===== config.mk =====
export PLATFORM = ihp-sg13g2
export DESIGN_NAME = rtlbus_dist
export DESIGN_NICKNAME = d
export VERILOG_FILES = /design/src/rtl/rtlbus_dist.sv
export SDC_FILE = /design/constraint.sdc
export NUM_CORES = 1
export LEC_CHECK = 0
export ABC_AREA = 1
export BUFFER_PORTS_ARGS = -buffer_cell sg13g2_buf_2
export CORE_MARGIN = 20
export CORE_UTILIZATION = 31
export DETAILED_ROUTE_END_ITERATION = 6
export GPL_TIMING_DRIVEN = 0
export PLACE_DENSITY = 0.56
export SLEW_MARGIN = 20
export SYNTH_ARGS = -nofsm -noshare
export SYNTH_HDL_FRONTEND = slang
export SYNTH_SLANG_ARGS = --single-unit

===== constraint.sdc =====
create_clock -name clk -period 1.9 [get_ports clk]
set_clock_uncertainty 0.2 [all_clocks]
set_input_delay 0.38 -clock clk [delete_from_list [all_inputs] [get_ports clk]]
set_output_delay 0.38 -clock clk [all_outputs]
set_load 0.005 [all_outputs]

===== src/rtl/rtlbus_dist.sv =====
// ---------------------------------------------------------------------------
// rtlbus_dist
//   One-hot bus distributor. A single O-bit word stream (valid/ready) is
//   steered into one of N output lanes. Each lane owns a one-entry holding
//   register with its own valid/ready handshake. Lane data is packed flat so
//   it can feed the N*O-bit input of the one-hot bus selector directly.
//
// Ports
//   clk      : system clock, all logic on the rising edge
//   rst_n    : synchronous reset, active-low
//   in_vld   : input word valid
//   in_rdy   : input can accept this cycle (combinational)
//   in_en    : one-hot lane select, qualified by in_vld
//   in_dat   : input word
//   out_vld  : per-lane holding register full
//   out_rdy  : per-lane consumer ready
//   out_dat  : packed lane data, lane i at [i*O+O-1 : i*O]
//   err      : one-cycle pulse per word dropped for an illegal in_en
//   err_cnt  : saturating count of dropped words
//
// Configuration
//   RTLBUS_DIST_RR_EN : when defined, in_en is ignored and lanes are filled
//                       round-robin from an internal pointer; err and
//                       err_cnt then stay at 0.
// ---------------------------------------------------------------------------
module rtlbus_dist #(
  parameter int N = 6,
  parameter int O = 8,
  parameter int I = N * O
) (
  input  logic         clk,
  input  logic         rst_n,
  input  logic         in_vld,
  output logic         in_rdy,
  input  logic [N-1:0] in_en,
  input  logic [O-1:0] in_dat,
  output logic [N-1:0] out_vld,
  input  logic [N-1:0] out_rdy,
  output logic [I-1:0] out_dat,
  output logic         err,
  output logic [7:0]   err_cnt
);

  localparam int PW = (N > 1) ? $clog2(N) : 1;

  logic [N-1:0]  outVld_q, outVld_d;
  logic [I-1:0]  outDat_q, outDat_d;
  logic          err_q, err_d;
  logic [7:0]    errCnt_q, errCnt_d;

  logic [PW-1:0] selIdx;
  logic          selLegal;
  logic          accept;
  logic [N-1:0]  loadVec;

`ifdef RTLBUS_DIST_RR_EN
  // Round-robin target: the pointer walks 0..N-1 and wraps explicitly so a
  // non-power-of-two lane count never lands on a missing lane.
  logic [PW-1:0] ptr_q, ptr_d;
  logic          unusedEn;

  assign unusedEn = ^in_en;
  assign selIdx   = ptr_q;
  assign selLegal = 1'b1;

  always_comb begin
    ptr_d = ptr_q;
    if (accept) begin
      ptr_d = (ptr_q == PW'(N - 1)) ? '0 : ptr_q + PW'(1);
    end
  end

  always_ff @(posedge clk) begin
    if (!rst_n) begin
      ptr_q <= '0;
    end else begin
      ptr_q <= ptr_d;
    end
  end
`else
  // Decode in_en: count the set bits and remember the set position. Only a
  // count of exactly one is a legal select; anything else gets dropped.
  logic [5:0] selCnt;

  always_comb begin
    selCnt = '0;
    selIdx = '0;
    for (int k = 0; k < N; k++) begin
      if (in_en[k]) begin
        selCnt = selCnt + 6'd1;
        selIdx = PW'(k);
      end
    end
  end

  assign selLegal = (selCnt == 6'd1);
`endif

  // Accept rules: an illegal select is always swallowed, a legal one needs
  // the target lane empty or draining this edge. Nothing is accepted while
  // reset is held.
  assign in_rdy  = rst_n & (~selLegal | ~outVld_q[selIdx] | out_rdy[selIdx]);
  assign accept  = in_vld & in_rdy;
  assign loadVec = (accept && selLegal) ? (N'(1) << selIdx) : '0;

  // Lane and error next state. A drain clears valid, but a load at the same
  // edge wins so a lane can stream one word per cycle. Lane data is only
  // ever overwritten by a load, so it holds its last value after a drain.
  always_comb begin
    outVld_d = (outVld_q & ~out_rdy) | loadVec;
    outDat_d = outDat_q;
    for (int k = 0; k < N; k++) begin
      if (loadVec[k]) begin
        outDat_d[k*O +: O] = in_dat;
      end
    end
    err_d    = accept & ~selLegal;
    errCnt_d = errCnt_q;
    if (err_d && (errCnt_q != 8'hFF)) begin
      errCnt_d = errCnt_q + 8'd1;
    end
  end

  // State registers; reset discards any held words.
  always_ff @(posedge clk) begin
    if (!rst_n) begin
      outVld_q <= '0;
      outDat_q <= '0;
      err_q    <= 1'b0;
      errCnt_q <= '0;
    end else begin
      outVld_q <= outVld_d;
      outDat_q <= outDat_d;
      err_q    <= err_d;
      errCnt_q <= errCnt_d;
    end
  end

  assign out_vld = outVld_q;
  assign out_dat = outDat_q;
  assign err     = err_q;
  assign err_cnt = errCnt_q;

endmodule


===== ihp-sg13g2_excerpts/config.mk =====
# Some lines of ihp-sg13g2/config.mk
# The design's config.mk overrides what is set with ?=.
export DONT_USE_CELLS += \
sg13g2_lgcp_1 \
sg13g2_sighold \
sg13g2_slgcp_1 \
sg13g2_dfrbp_2
export MIN_ROUTING_LAYER    ?= Metal2
export MAX_ROUTING_LAYER    ?= Metal5

===== ihp-sg13g2_excerpts/tech.lef =====
# Some lines of ihp-sg13g2/lef/sg13g2_tech.lef
LAYER Metal1
  TYPE ROUTING ;
  DIRECTION HORIZONTAL ;
  PITCH 0.42 ;
  WIDTH 0.16 ;
END Metal1
LAYER Metal2
  TYPE ROUTING ;
  DIRECTION VERTICAL ;
  PITCH 0.48 ;
  WIDTH 0.20 ;
END Metal2
LAYER Metal3
  TYPE ROUTING ;
  DIRECTION HORIZONTAL ;
  PITCH 0.42 ;
  WIDTH 0.20 ;
END Metal3
LAYER Metal4
  TYPE ROUTING ;
  DIRECTION VERTICAL ;
  PITCH 0.48 ;
  WIDTH 0.20 ;
END Metal4
LAYER Metal5
  TYPE ROUTING ;
  DIRECTION HORIZONTAL ;
  PITCH 0.42 ;
  WIDTH 0.20 ;
END Metal5
# Some lines of ihp-sg13g2/lef/sg13g2_stdcell.lef
SITE CoreSite
  CLASS CORE ;
  SIZE 0.48 BY 3.78 ;
END CoreSite

===== ihp-sg13g2_excerpts/setRC.tcl =====
# Some lines of ihp-sg13g2/setRC.tcl
# kohm/um and pF/um, for estimates until the routed wires are extracted.
set_layer_rc -layer Metal2 -resistance 2.53519E-03 -capacitance 1.69121E-04
set_layer_rc -layer Metal3 -resistance 1.54329E-03 -capacitance 1.82832E-04
set_layer_rc -layer Metal4 -resistance 6.31424E-04 -capacitance 1.66454E-04
set_layer_rc -layer Metal5 -resistance 6.84051E-04 -capacitance 8.57431E-05
set_wire_rc -signal -resistance 2.07259E-03 -capacitance 1.73072E-04
set_wire_rc -clock -resistance 2.48603E-03 -capacitance 1.44812E-04

===== ihp-sg13g2_excerpts/cells.lib =====
/* An excerpt, not the whole library; the values are those that the flow read. It holds, for a
   selection of cell families, the type with the most instances after synthesis of run 1. It also
   covers part of the worst setup path after layout of run 1. Some of that path's arcs have their
   delay table, with only the index points near the path's slews and loads. Other cells, attributes
   and tables are omitted. */
/* ihp-sg13g2/lib/sg13g2_stdcell_typ_1p20V_25C.lib */
library (sg13g2_stdcell_typ_1p20V_25C) {
  delay_model : table_lookup;
  capacitive_load_unit (1,pf);
  leakage_power_unit : "1pW";
  time_unit : "1ns";
  voltage_unit : "1V";
  nom_temperature : 25;
  nom_voltage : 1.2;
  operating_conditions (sg13g2_stdcell_typ_1p20V_25C) {
    process : 1;
    temperature : 25;
    voltage : 1.2;
  }
  lu_table_template (TIMING_DELAY_7x7ds1) {
    variable_1 : input_net_transition;
    variable_2 : total_output_net_capacitance;
  }
  cell (sg13g2_and2_1) {
    area : 9.072;
    pin (X) {
      direction : "output";
      function : "(A*B)";
      max_capacitance : 0.3;
      timing () {
        related_pin : "A";
        timing_sense : positive_unate;
        timing_type : combinational;
        cell_fall (TIMING_DELAY_7x7ds1) {
          index_1 ("0.0186, 0.0966");
          index_2 ("0.001, 0.0234");
          values ( \
            "0.0563805, 0.112298", \
            "0.0899375, 0.147249" \
          );
        }
      }
    }
    pin (A) {
      direction : "input";
      capacitance : 0.00254256;
      rise_capacitance : 0.00254437;
      fall_capacitance : 0.00254074;
    }
    pin (B) {
      direction : "input";
      capacitance : 0.00253612;
      rise_capacitance : 0.0025895;
      fall_capacitance : 0.00248274;
    }
  }
  cell (sg13g2_buf_1) {
    area : 7.2576;
    pin (X) {
      direction : "output";
      function : "A";
      max_capacitance : 0.3;
      timing () {
        related_pin : "A";
        timing_sense : positive_unate;
        timing_type : combinational;
        cell_rise (TIMING_DELAY_7x7ds1) {
          index_1 ("0.0186, 0.0966");
          index_2 ("0.001, 0.0234, 0.039");
          values ( \
            "0.0497009, 0.115315, 0.158891", \
            "0.0829743, 0.149228, 0.192875" \
          );
        }
      }
    }
    pin (A) {
      direction : "input";
      capacitance : 0.00226339;
      rise_capacitance : 0.00229273;
      fall_capacitance : 0.00223405;
    }
  }
  cell (sg13g2_dfrbpq_1) {
    area : 48.9888;
    cell_leakage_power : 510.516;
    pin (Q) {
      direction : "output";
      function : "IQ";
      max_capacitance : 0.3;
    }
    pin (CLK) {
      direction : "input";
      capacitance : 0.00276968;
      rise_capacitance : 0.00296935;
      fall_capacitance : 0.00253673;
    }
    pin (D) {
      direction : "input";
      capacitance : 0.00141962;
      rise_capacitance : 0.00140953;
      fall_capacitance : 0.00142972;
    }
    pin (RESET_B) {
      direction : "input";
      capacitance : 0.00508666;
      rise_capacitance : 0.00509659;
      fall_capacitance : 0.00507838;
    }
    ff (IQ,IQN) {
      clear : "RESET_B'";
      clocked_on : "CLK";
      next_state : "D";
    }
  }
  cell (sg13g2_inv_1) {
    area : 5.4432;
    cell_leakage_power : 63.0032;
    pin (Y) {
      direction : "output";
      function : "!(A)";
      max_capacitance : 0.3;
    }
    pin (A) {
      direction : "input";
      capacitance : 0.00286745;
      rise_capacitance : 0.0029192;
      fall_capacitance : 0.00281571;
    }
  }
  cell (sg13g2_inv_4) {
    area : 10.8864;
    pin (Y) {
      direction : "output";
      function : "!(A)";
      max_capacitance : 1.2;
      timing () {
        related_pin : "A";
        timing_sense : negative_unate;
        timing_type : combinational;
        cell_rise (TIMING_DELAY_7x7ds1) {
          index_1 ("0.0186, 0.0966");
          index_2 ("0.001, 0.0936");
          values ( \
            "0.01671, 0.0844096", \
            "0.031066, 0.126824" \
          );
        }
      }
    }
    pin (A) {
      direction : "input";
      capacitance : 0.0112211;
      rise_capacitance : 0.0114223;
      fall_capacitance : 0.0110198;
    }
  }
  cell (sg13g2_nand2_1) {
    area : 7.2576;
    cell_leakage_power : 81.2456;
    pin (Y) {
      direction : "output";
      function : "!(A*B)";
      max_capacitance : 0.3;
      timing () {
        related_pin : "B";
        timing_sense : negative_unate;
        timing_type : combinational;
        cell_rise (TIMING_DELAY_7x7ds1) {
          index_1 ("0.0186, 0.0966");
          index_2 ("0.001, 0.0234");
          values ( \
            "0.0264791, 0.090237", \
            "0.0522366, 0.133473" \
          );
        }
      }
    }
    pin (A) {
      direction : "input";
      capacitance : 0.00288593;
      rise_capacitance : 0.00292764;
      fall_capacitance : 0.00284422;
    }
    pin (B) {
      direction : "input";
      capacitance : 0.00297812;
      rise_capacitance : 0.00309603;
      fall_capacitance : 0.0028602;
    }
  }
  cell (sg13g2_nand2_2) {
    area : 10.8864;
    pin (Y) {
      direction : "output";
      function : "!(A*B)";
      max_capacitance : 0.6;
      timing () {
        related_pin : "A";
        timing_sense : negative_unate;
        timing_type : combinational;
        cell_rise (TIMING_DELAY_7x7ds1) {
          index_1 ("0.0186, 0.0966");
          index_2 ("0.001, 0.0468");
          values ( \
            "0.0204448, 0.0866931", \
            "0.0389719, 0.129352" \
          );
        }
      }
    }
    pin (A) {
      direction : "input";
      capacitance : 0.00559162;
      rise_capacitance : 0.00568422;
      fall_capacitance : 0.00549903;
    }
    pin (B) {
      direction : "input";
      capacitance : 0.00571313;
      rise_capacitance : 0.00595231;
      fall_capacitance : 0.00547395;
    }
  }
  cell (sg13g2_nand3_1) {
    area : 9.072;
    pin (Y) {
      direction : "output";
      function : "!(A*B*C)";
      max_capacitance : 0.3;
      timing () {
        related_pin : "B";
        timing_sense : negative_unate;
        timing_type : combinational;
        cell_fall (TIMING_DELAY_7x7ds1) {
          index_1 ("0.0186, 0.0966, 0.174");
          index_2 ("0.001, 0.0234");
          values ( \
            "0.0533148, 0.188643", \
            "0.0793009, 0.223065", \
            "0.0964369, 0.254611" \
          );
        }
      }
    }
    pin (A) {
      direction : "input";
      capacitance : 0.00287977;
      rise_capacitance : 0.00291574;
      fall_capacitance : 0.0028438;
    }
    pin (B) {
      direction : "input";
      capacitance : 0.00300949;
      rise_capacitance : 0.00311491;
      fall_capacitance : 0.00290407;
    }
    pin (C) {
      direction : "input";
      capacitance : 0.00297917;
      rise_capacitance : 0.00310025;
      fall_capacitance : 0.00285809;
    }
  }
  cell (sg13g2_nor2_1) {
    area : 7.2576;
    cell_leakage_power : 82.9235;
    pin (Y) {
      direction : "output";
      function : "!(A+B)";
      max_capacitance : 0.3;
    }
    pin (A) {
      direction : "input";
      capacitance : 0.00304068;
      rise_capacitance : 0.00301218;
      fall_capacitance : 0.00306918;
    }
    pin (B) {
      direction : "input";
      capacitance : 0.00291906;
      rise_capacitance : 0.00299277;
      fall_capacitance : 0.00284534;
    }
  }
  cell (sg13g2_nor2_2) {
    area : 10.8864;
    pin (Y) {
      direction : "output";
      function : "!(A+B)";
      max_capacitance : 0.3;
      timing () {
        related_pin : "B";
        timing_sense : negative_unate;
        timing_type : combinational;
        cell_fall (TIMING_DELAY_7x7ds1) {
          index_1 ("0.0186, 0.0966");
          index_2 ("0.001, 0.0234");
          values ( \
            "0.0197571, 0.0476104", \
            "0.0386333, 0.0870498" \
          );
        }
      }
    }
    pin (A) {
      direction : "input";
      capacitance : 0.00580332;
      rise_capacitance : 0.0057576;
      fall_capacitance : 0.00584904;
    }
    pin (B) {
      direction : "input";
      capacitance : 0.00560432;
      rise_capacitance : 0.00575112;
      fall_capacitance : 0.00545751;
    }
  }
  cell (sg13g2_o21ai_1) {
    area : 9.072;
    cell_leakage_power : 126.64;
    pin (Y) {
      direction : "output";
      function : "!((A1+A2)*B1)";
      max_capacitance : 0.3;
    }
    pin (A1) {
      direction : "input";
      capacitance : 0.00337155;
      rise_capacitance : 0.00346418;
      fall_capacitance : 0.00327892;
    }
    pin (A2) {
      direction : "input";
      capacitance : 0.0033406;
      rise_capacitance : 0.00352754;
      fall_capacitance : 0.00315366;
    }
    pin (B1) {
      direction : "input";
      capacitance : 0.00320963;
      rise_capacitance : 0.00329962;
      fall_capacitance : 0.00311964;
    }
  }
}

### Cells and area after synthesis of run 1, for the excerpt's cell types

Cells by type:

| cell type | count | total area (µm²) |
|---|---|---|
| nor2_1 | 64 | 464.5 |
| dfrbpq_1 | 63 | 3086.3 |
| nand2_1 | 42 | 304.8 |
| nand3_1 | 31 | 281.2 |
| o21ai_1 | 25 | 226.8 |
| inv_1 | 21 | 114.3 |
| nand2_2 | 12 | 130.6 |
| buf_1 | 7 | 50.8 |
| nor2_2 | 5 | 54.4 |
| inv_4 | 3 | 32.7 |
| and2_1 | 1 | 9.1 |
| types not in the excerpt (16) | 95 | 972.5 |
| total | 369 | 5728.1 |

### Cell delays on the worst setup path of the routed design of run 1

With extracted wires. A load is pins plus wire; the timer also models wire resistance, so a delay can differ from the table's value at that load.

| launch | value |
|---|---|
| kind | input port to output port |
| arrival at the input port | 0.3800 ns |

Arc by arc:

| cell type | arc | transitions | input wire delay (ns) | input transition (ns) | output load (pF) | cell delay (ns) | arrival at the output (ns) |
|---|---|---|---|---|---|---|---|
| buf_2 | A to X | fall to fall | 0.0001 | 0.0002 | 0.0258 | 0.0856 | 0.4657 |
| inv_4 | A to Y | fall to rise | 0.0002 | 0.0508 | 0.0269 | 0.0447 | 0.5106 |
| nand2_2 | B to Y | rise to fall | 0.0003 | 0.0389 | 0.0064 | 0.0518 | 0.5626 |
| nand2_2 | A to Y | fall to rise | 0.0001 | 0.0335 | 0.0196 | 0.0526 | 0.6153 |
| buf_1 | A to X | rise to rise | 0.0002 | 0.0543 | 0.0096 | 0.0901 | 0.7056 |
| nand4_1 | D to Y | rise to fall | 0.0001 | 0.0483 | 0.0040 | 0.1167 | 0.8225 |
| nand2_1 | B to Y | fall to rise | 0.0000 | 0.0885 | 0.0110 | 0.0851 | 0.9076 |
| nor2_2 | B to Y | rise to fall | 0.0002 | 0.0671 | 0.0083 | 0.0447 | 0.9525 |
| nor2b_1 | A to Y | fall to rise | 0.0001 | 0.0314 | 0.0049 | 0.0627 | 1.0153 |
| nand3_1 | B to Y | rise to fall | 0.0000 | 0.0594 | 0.0076 | 0.1078 | 1.1232 |
| and2_1 | A to X | fall to fall | 0.0001 | 0.0892 | 0.0041 | 0.0948 | 1.2180 |
| buf_2 | A to X | fall to fall | 0.0000 | 0.0253 | 0.0088 | 0.0746 | 1.2926 |

| at the end point | value |
|---|---|
| arrival time | 1.2928 ns |
| data required time | 1.3200 ns |
| slack | 0.0272 ns |

==> impl_results.md, run 1 <==
- Hold Path End: out_dat[22]$_SDFFE_PN0P_
- Data required time at the worst endpoint: 1320 ps
- Crit Reg-Reg Startpoint: out_vld[3]$_SDFF_PN0_
- Total GRT Usage: under 10%
- CTS tree: built
- Hold/Removal Path Class: input port to flop
- Core ar.: between 15000 and 20000 µm²
- Setup violators final: 0
- Max-fanout violation count: 1
- Failing checks: fanout limit
- PnR worst setup slack: approximately 27 ps
- Netlist cell types: 27
- CP max stage cell: nand4_1
- Core Rows: 35
- NumNets Final: 593
- Crit end category: primary output
- Vias in the first global route: 2981
- Final Critical Period: 1873 ps
- Final Cycle Share: roughly 99%
- Die W: approximately 180 µm
- Hold depth: 3
- Sink Count: 63
- Metal4 Track Usage GR: 0.1027%
- Hold_sp: in_dat[6]
- Final Hold Viols: 0
- Kind of critical path: input port to primary output
- Seq/Total Area, Yosys: between 50% and 60%
- R2R Path End: out_dat[11]$_SDFFE_PN0P_
- Max Freq: 534.0 MHz
- Metal3 global-route usage: 9.283%
- Final Max Slew Viols: 0
- Place WS: -616.4 ps
- Antenna Nets Post-Route: 0
- DP Wirelength: 11230 µm
- P per Cell Area: 384.8 nW/µm²
- Initial antenna violation count: 0
- Antenna Cells: 0
- Clk root buf: buf_4
- Startpoint types: input port
- Starting Density: 31.99%
- DP Cell Count: about 540
- Share of cells above drive strength 1: 28.82%
- FILL cells: roughly 1100
- Syn Inst Count: 369
- Drt via density: 4.947
- Final wirelength: 13870 µm
- Die Ht: between 150 and 200 µm
- DR pass1 iterations: 4
- Routed len/inst: between 20 and 25 µm
- Largest net degree at the start of global routing: 17
- Leakage: 664.9 nW
- Grt total ovfl: 0
- Status: finished with violations
- IO Count: 87
- Residual DRC count: 0
- Die area: 30950 µm²
- First-pass GRT wire length: 20710 µm
- Non-Filler Instances: 569
- Metal2 Track Usage GR: 15.92%
- Sum Neg Setup Slack: 0 ps
- Max H-tree Level: 4
- Gpl congestion: 0.5011
- Clock Path Buffers: 2
- Worst-case reg-to-reg path depth: 14
- Synthesis-to-layout area growth: 36.62%
- TAP cells: 0
- RSZ-0062 raised after global routing: true
- Worst-margin pin slew: 185.5 ps
- Via count: 2815
- Worst skew pair latency: 330 ps
- Warnings from Yosys: 1
- Drt initial violations: 137
- Max VDD drop: 4.213 mV
- CP Max Fanout: 4
- Worst-path clk slew: 30 ps
- Max-Cap Viols: 0
- Hold_buf cts: 0
- CTS buffer count: 17
- CP cell instances: buf_2, inv_4, nand2_2, nand2_2, buf_1, nand4_1, nand2_1, nor2_2, nor2b_1, nand3_1, and2_1, buf_2
- Most used routing layer: Metal2
- R2r setup slk: ~160 ps
- CP peak stage delay: 120 ps
- Normalized max-slew margin: 92.60%
- Critical path data arrival time: 1290 ps
- Seq cells post-synth: 63
- Mean area per synthesized cell: 15.52 µm²
- Count of input and output buffers: 86
- Synthesized cell area: 5728 µm²
through the flow:
step                      instance area [µm²]  utilization (%)  hold WS [ps]  power, mW
after global placement                   6958            38.86         97.55      1.999
after global routing                     7826            43.70         44.12      3.119
after detailed placement                 7096            39.63         98.99      2.009
final                                    7826            43.70         70.35      3.012
after floorplan                          6178                -         91.54      1.935
after CTS                                7559            42.21         59.48      3.027
metal layers:
metal,wire [µm],up-vias
Metal4,268,0
Metal2,7822,1216
Metal3,5781,36
Metal1,-,1563
Metal5,0,-
cells in the final DEF (no fill, tap or decap), types with 4 or more instances in the layout:
cell type / count
buf_1: 28
inv_4: 5
buf_2: 88
nand2_1: 37
inv_1: 21
dfrbpq_1: 63
o21ai_1: 25
nand3_1: 31
buf_8: 24
nor2_2: 6
nor2b_1: 20
nand2b_2: 4
nand2b_1: 24
tiehi: 63
nor2_1: 63
nor3_1: 9
buf_4: 6
xnor2_1: 4
nand2_2: 17
nor2b_2: 10
a21oi_1: 12
worst max path at each step:
stage              from                  endpoint  cells past startpoint
6_report       in_en[3]                    in_rdy                     12
3_5_place_dp   in_en[3]  out_dat[25]$_SDFFE_PN0P_                     15
3_3_place_gp   in_en[5]  out_dat[10]$_SDFFE_PN0P_                     15
2_1_floorplan  in_en[0]  out_dat[10]$_SDFFE_PN0P_                     12
4_1_cts        in_en[1]                    in_rdy                     10
5_1_grt        in_en[0]                    in_rdy                     10
cell families after synthesis:
| family | Yosys count | share of synthesized area, % |
|---|---|---|
| xor+xnor | 5 | 1.267 |
| other cells | 1 | 0.1267 |
| buf+inv | 36 | 4.625 |
| compound gates | 39 | 6.335 |
| flops | 63 | 53.88 |
| simple gates | 225 | 33.77 |
sequential cells by signal, summed over array words and instances, names as in the netlist:
signal   count
out_vld      6
err          1
out_dat     48
err_cnt      8
final cells by class:
cell class              instances  area, µm²  area share [%]
multi-input cells             269       2406           30.74
repair buffers                121       1210           15.46
tie cells                      63      457.2           5.843
inverters                      26      170.6           2.179
flip-flops and latches         63       3086           39.44
clock buffers                  17      391.9           5.008
clock inverters                 1      5.443         0.06956
plain buffers                   9      97.98           1.252
where the power goes:
group          switching (mW)  total [mW]  internal (mW)
clock network           0.366        1.00          0.634
logic                   0.117       0.191         0.0743
registers             0.00539        1.82           1.81
critical path, delay by kind of cell:
| kind | cells | cell delay, ps |
|---|---|---|
| and+or+nand+nor | 8 | 610 |
| buffers and inverters | 4 | 290 |
cells in the mapped netlist:
cell type  instances  area share, %
nand2b_1          24            3.8
inv_2              2           0.25
and2_1             1           0.16
nand2_1           42            5.3
buf_1              7           0.89
xnor2_1            4            1.0
buf_4              2           0.51
nand4_1            2           0.38
o21ai_1           25            4.0
nor2b_2            6            1.3
inv_1             21            2.0
a21oi_1           12            1.9
xor2_1             1           0.25
nand2_2           12            2.3
buf_8              1           0.41
nand2b_2           4            1.0
a21oi_2            1           0.25
dfrbpq_1          63             54
nor2_2             5           0.95
nor2b_1           24            3.8
inv_4              3           0.57
nor3_1             9            1.4
a21o_1             1           0.22
nand3_1           31            4.9
tiehi              1           0.13
nor3_2             1           0.29
nor2_1            64            8.1
repair_timing:
item,in CTS,in global routing
setup buffers,5,12
gates resized for setup,14,29
pin swaps,6,15
endpoints found under the hold margin,0,0
endpoints found under the setup margin,38,58
(Power assumes the default switching activity.)
==> run 2, diff against run 1 <==
--- a/config.mk
+++ b/config.mk
@@ -9,6 +9,7 @@
 export BUFFER_PORTS_ARGS = -buffer_cell sg13g2_buf_2
 export CORE_MARGIN = 20
 export CORE_UTILIZATION = 31
+export CTS_BUF_LIST = sg13g2_buf_16
 export DETAILED_ROUTE_END_ITERATION = 6
 export GPL_TIMING_DRIVEN = 0
 export PLACE_DENSITY = 0.56
==> impl_results.md, run 2 (synthesis results as in run 1) <==
- Worst-margin pin slew: 229.8 ps
- Via count: 2955
- Normalized max-slew margin: 90.84%
- Sink Count: 63
- Critical path data arrival time: between 1000 and 1500 ps
- Vias in the first global route: 3040
- Startpoint types: input port
- Final Max Slew Viols: 0
- Final Critical Period: 1931 ps
- Final Cycle Share: 101.7%
- RSZ-0062 raised after global routing: true
- IO Count: 87
- Antenna Nets Post-Route: 0
- Die Ht: 175.9 µm
- Hold depth: 2
- Max Freq: slightly above 500 MHz
- Max VDD drop: 7.017 mV
- CTS tree: built
- NumNets Final: between 600 and 700
- Residual DRC count: 0
- TAP cells: 0
- Synthesis-to-layout area growth: 50.11%
- Initial antenna violation count: 0
- Final wirelength: 14410 µm
- DR WL Metal4: 231 µm
- Antenna Cells: 0
- Leakage: around 640 nW
- Share of cells above drive strength 1: 32.65%
- Max H-tree Level: 4
- Failing checks: fanout limit, setup timing
- Worst-case reg-to-reg path depth: 15
- Post-layout util: 48.01%
- Worst skew pair latency: 220 ps
- P per Cell Area: approximately 440 nW/µm²
- Data required time at the worst endpoint: 1320 ps
- Max-Cap Viols: 0
- Crit end category: primary output
- Metal2 Wirelength: 8224 µm
- Drt initial violations: 108
- Most frequent cells in the layout: buf_2 (85), dfrbpq_1 (63), tiehi (63)
- Routed len/inst: 24.63 µm
- CP Max Fanout: 4
- Clock Path Buffers: 2
- Fin Hold WS: around 110 ps
- Core Rows: 35
- Kind of critical path: input port to primary output
- Clk root buf: buf_16
- Hold/Removal Path Class: flop to flop
- Hold_buf cts: 0
- Count of input and output buffers: 86
- DP Wirelength: 11230 µm
- First-pass GRT wire length: about 21000 µm
- Worst-path clk slew: about 20 ps
- Max FFs per register: 48
- Setup violators final: 18
- Total GRT Usage: 6.356%
- Most common cell after layout, fill and taps aside: buf_2
- Gpl congestion: 0.5011
- Starting Density: roughly a third
- Drt via density: 5.051
- Grt total ovfl: 0
- PnR worst setup slack: -31.50 ps
- FILL cells: approximately 1100
- Final Hold Viols: 0
- DR pass1 iterations: 4
- Core ar.: 17910 µm²
- CTS buffer count: 17
- Die W: 175.9 µm
- Max-fanout violation count: 1
- Metal3 WL post-DR: 5951 µm
- Sum Neg Setup Slack: -140.3 ps
- Tot Pwr: 3.806 mW
- Largest net degree at the start of global routing: 17
- Status: finished with violations
- Die area: 30950 µm²
run 2: per-layer routing:
layer / global-route usage [%] / share of wire [%] / up-vias
Metal5: 0 / 0 / -
Metal1: - / - / 1593
Metal4: 0.1027 / 1.6 / 0
Metal2: 16.97 / 57 / 1314
Metal3: 9.283 / 41 / 48
run 2: layout make-up:
class / instances / area (µm²) / share of cell area, %
Clock inverter: 1 / 5.443 / 0.06330
Timing Repair Buffer: 137 / 1471 / 17.11
Inverter: 26 / 192.3 / 2.237
Buffer: 9 / 97.98 / 1.139
Multi-Input combinational cell: 269 / 2517 / 29.27
Clock buffer: 17 / 771.1 / 8.968
Tie cell: 63 / 457.2 / 5.318
Sequential cell: 63 / 3086 / 35.89
run 2: repair_timing:
item	CTS	global route
endpoints found under the setup margin	58	59
setup buffers	18	17
resized for setup	38	49
endpoints found under the hold margin	0	0
pin swaps	18	26
run 2: worst paths after layout:
path                         endpoint  slack [ps]                startpoint
max                            in_rdy         -30                  in_en[2]
min          out_dat[34]$_SDFFE_PN0P_         110  out_dat[34]$_SDFFE_PN0P_
max reg2reg   out_dat[9]$_SDFFE_PN0P_         180     out_vld[3]$_SDFF_PN0_
min reg2reg  out_dat[34]$_SDFFE_PN0P_         110  out_dat[34]$_SDFFE_PN0P_
run 2: power breakdown:
group | internal (mW) | switching (mW)
clock | 1.29 | 0.482
combinational | 0.0887 | 0.123
sequential | 1.82 | 0.00556
run 2: worst max-delay path: stages:
cell and delay, ps:
buf_8 50, inv_4 30, nand2_2 40, nand2_2 60, nand2_2 50, buf_1 80
nand4_1 170, nand2_2 70, nor2_2 40, nor2b_2 50, nand3_1 100, buf_1 90
and2_1 70, buf_2 70
run 2: through the flow:
step	area (µm²)	instances	setup slack, ps
after detailed placement	7096	536	-616.4
after global placement	6958	517	-267.8
after CTS	8205	571	-7.182
final	8598	585	-31.50
after global routing	8598	585	-133.8
after floorplan	6178	431	60.07
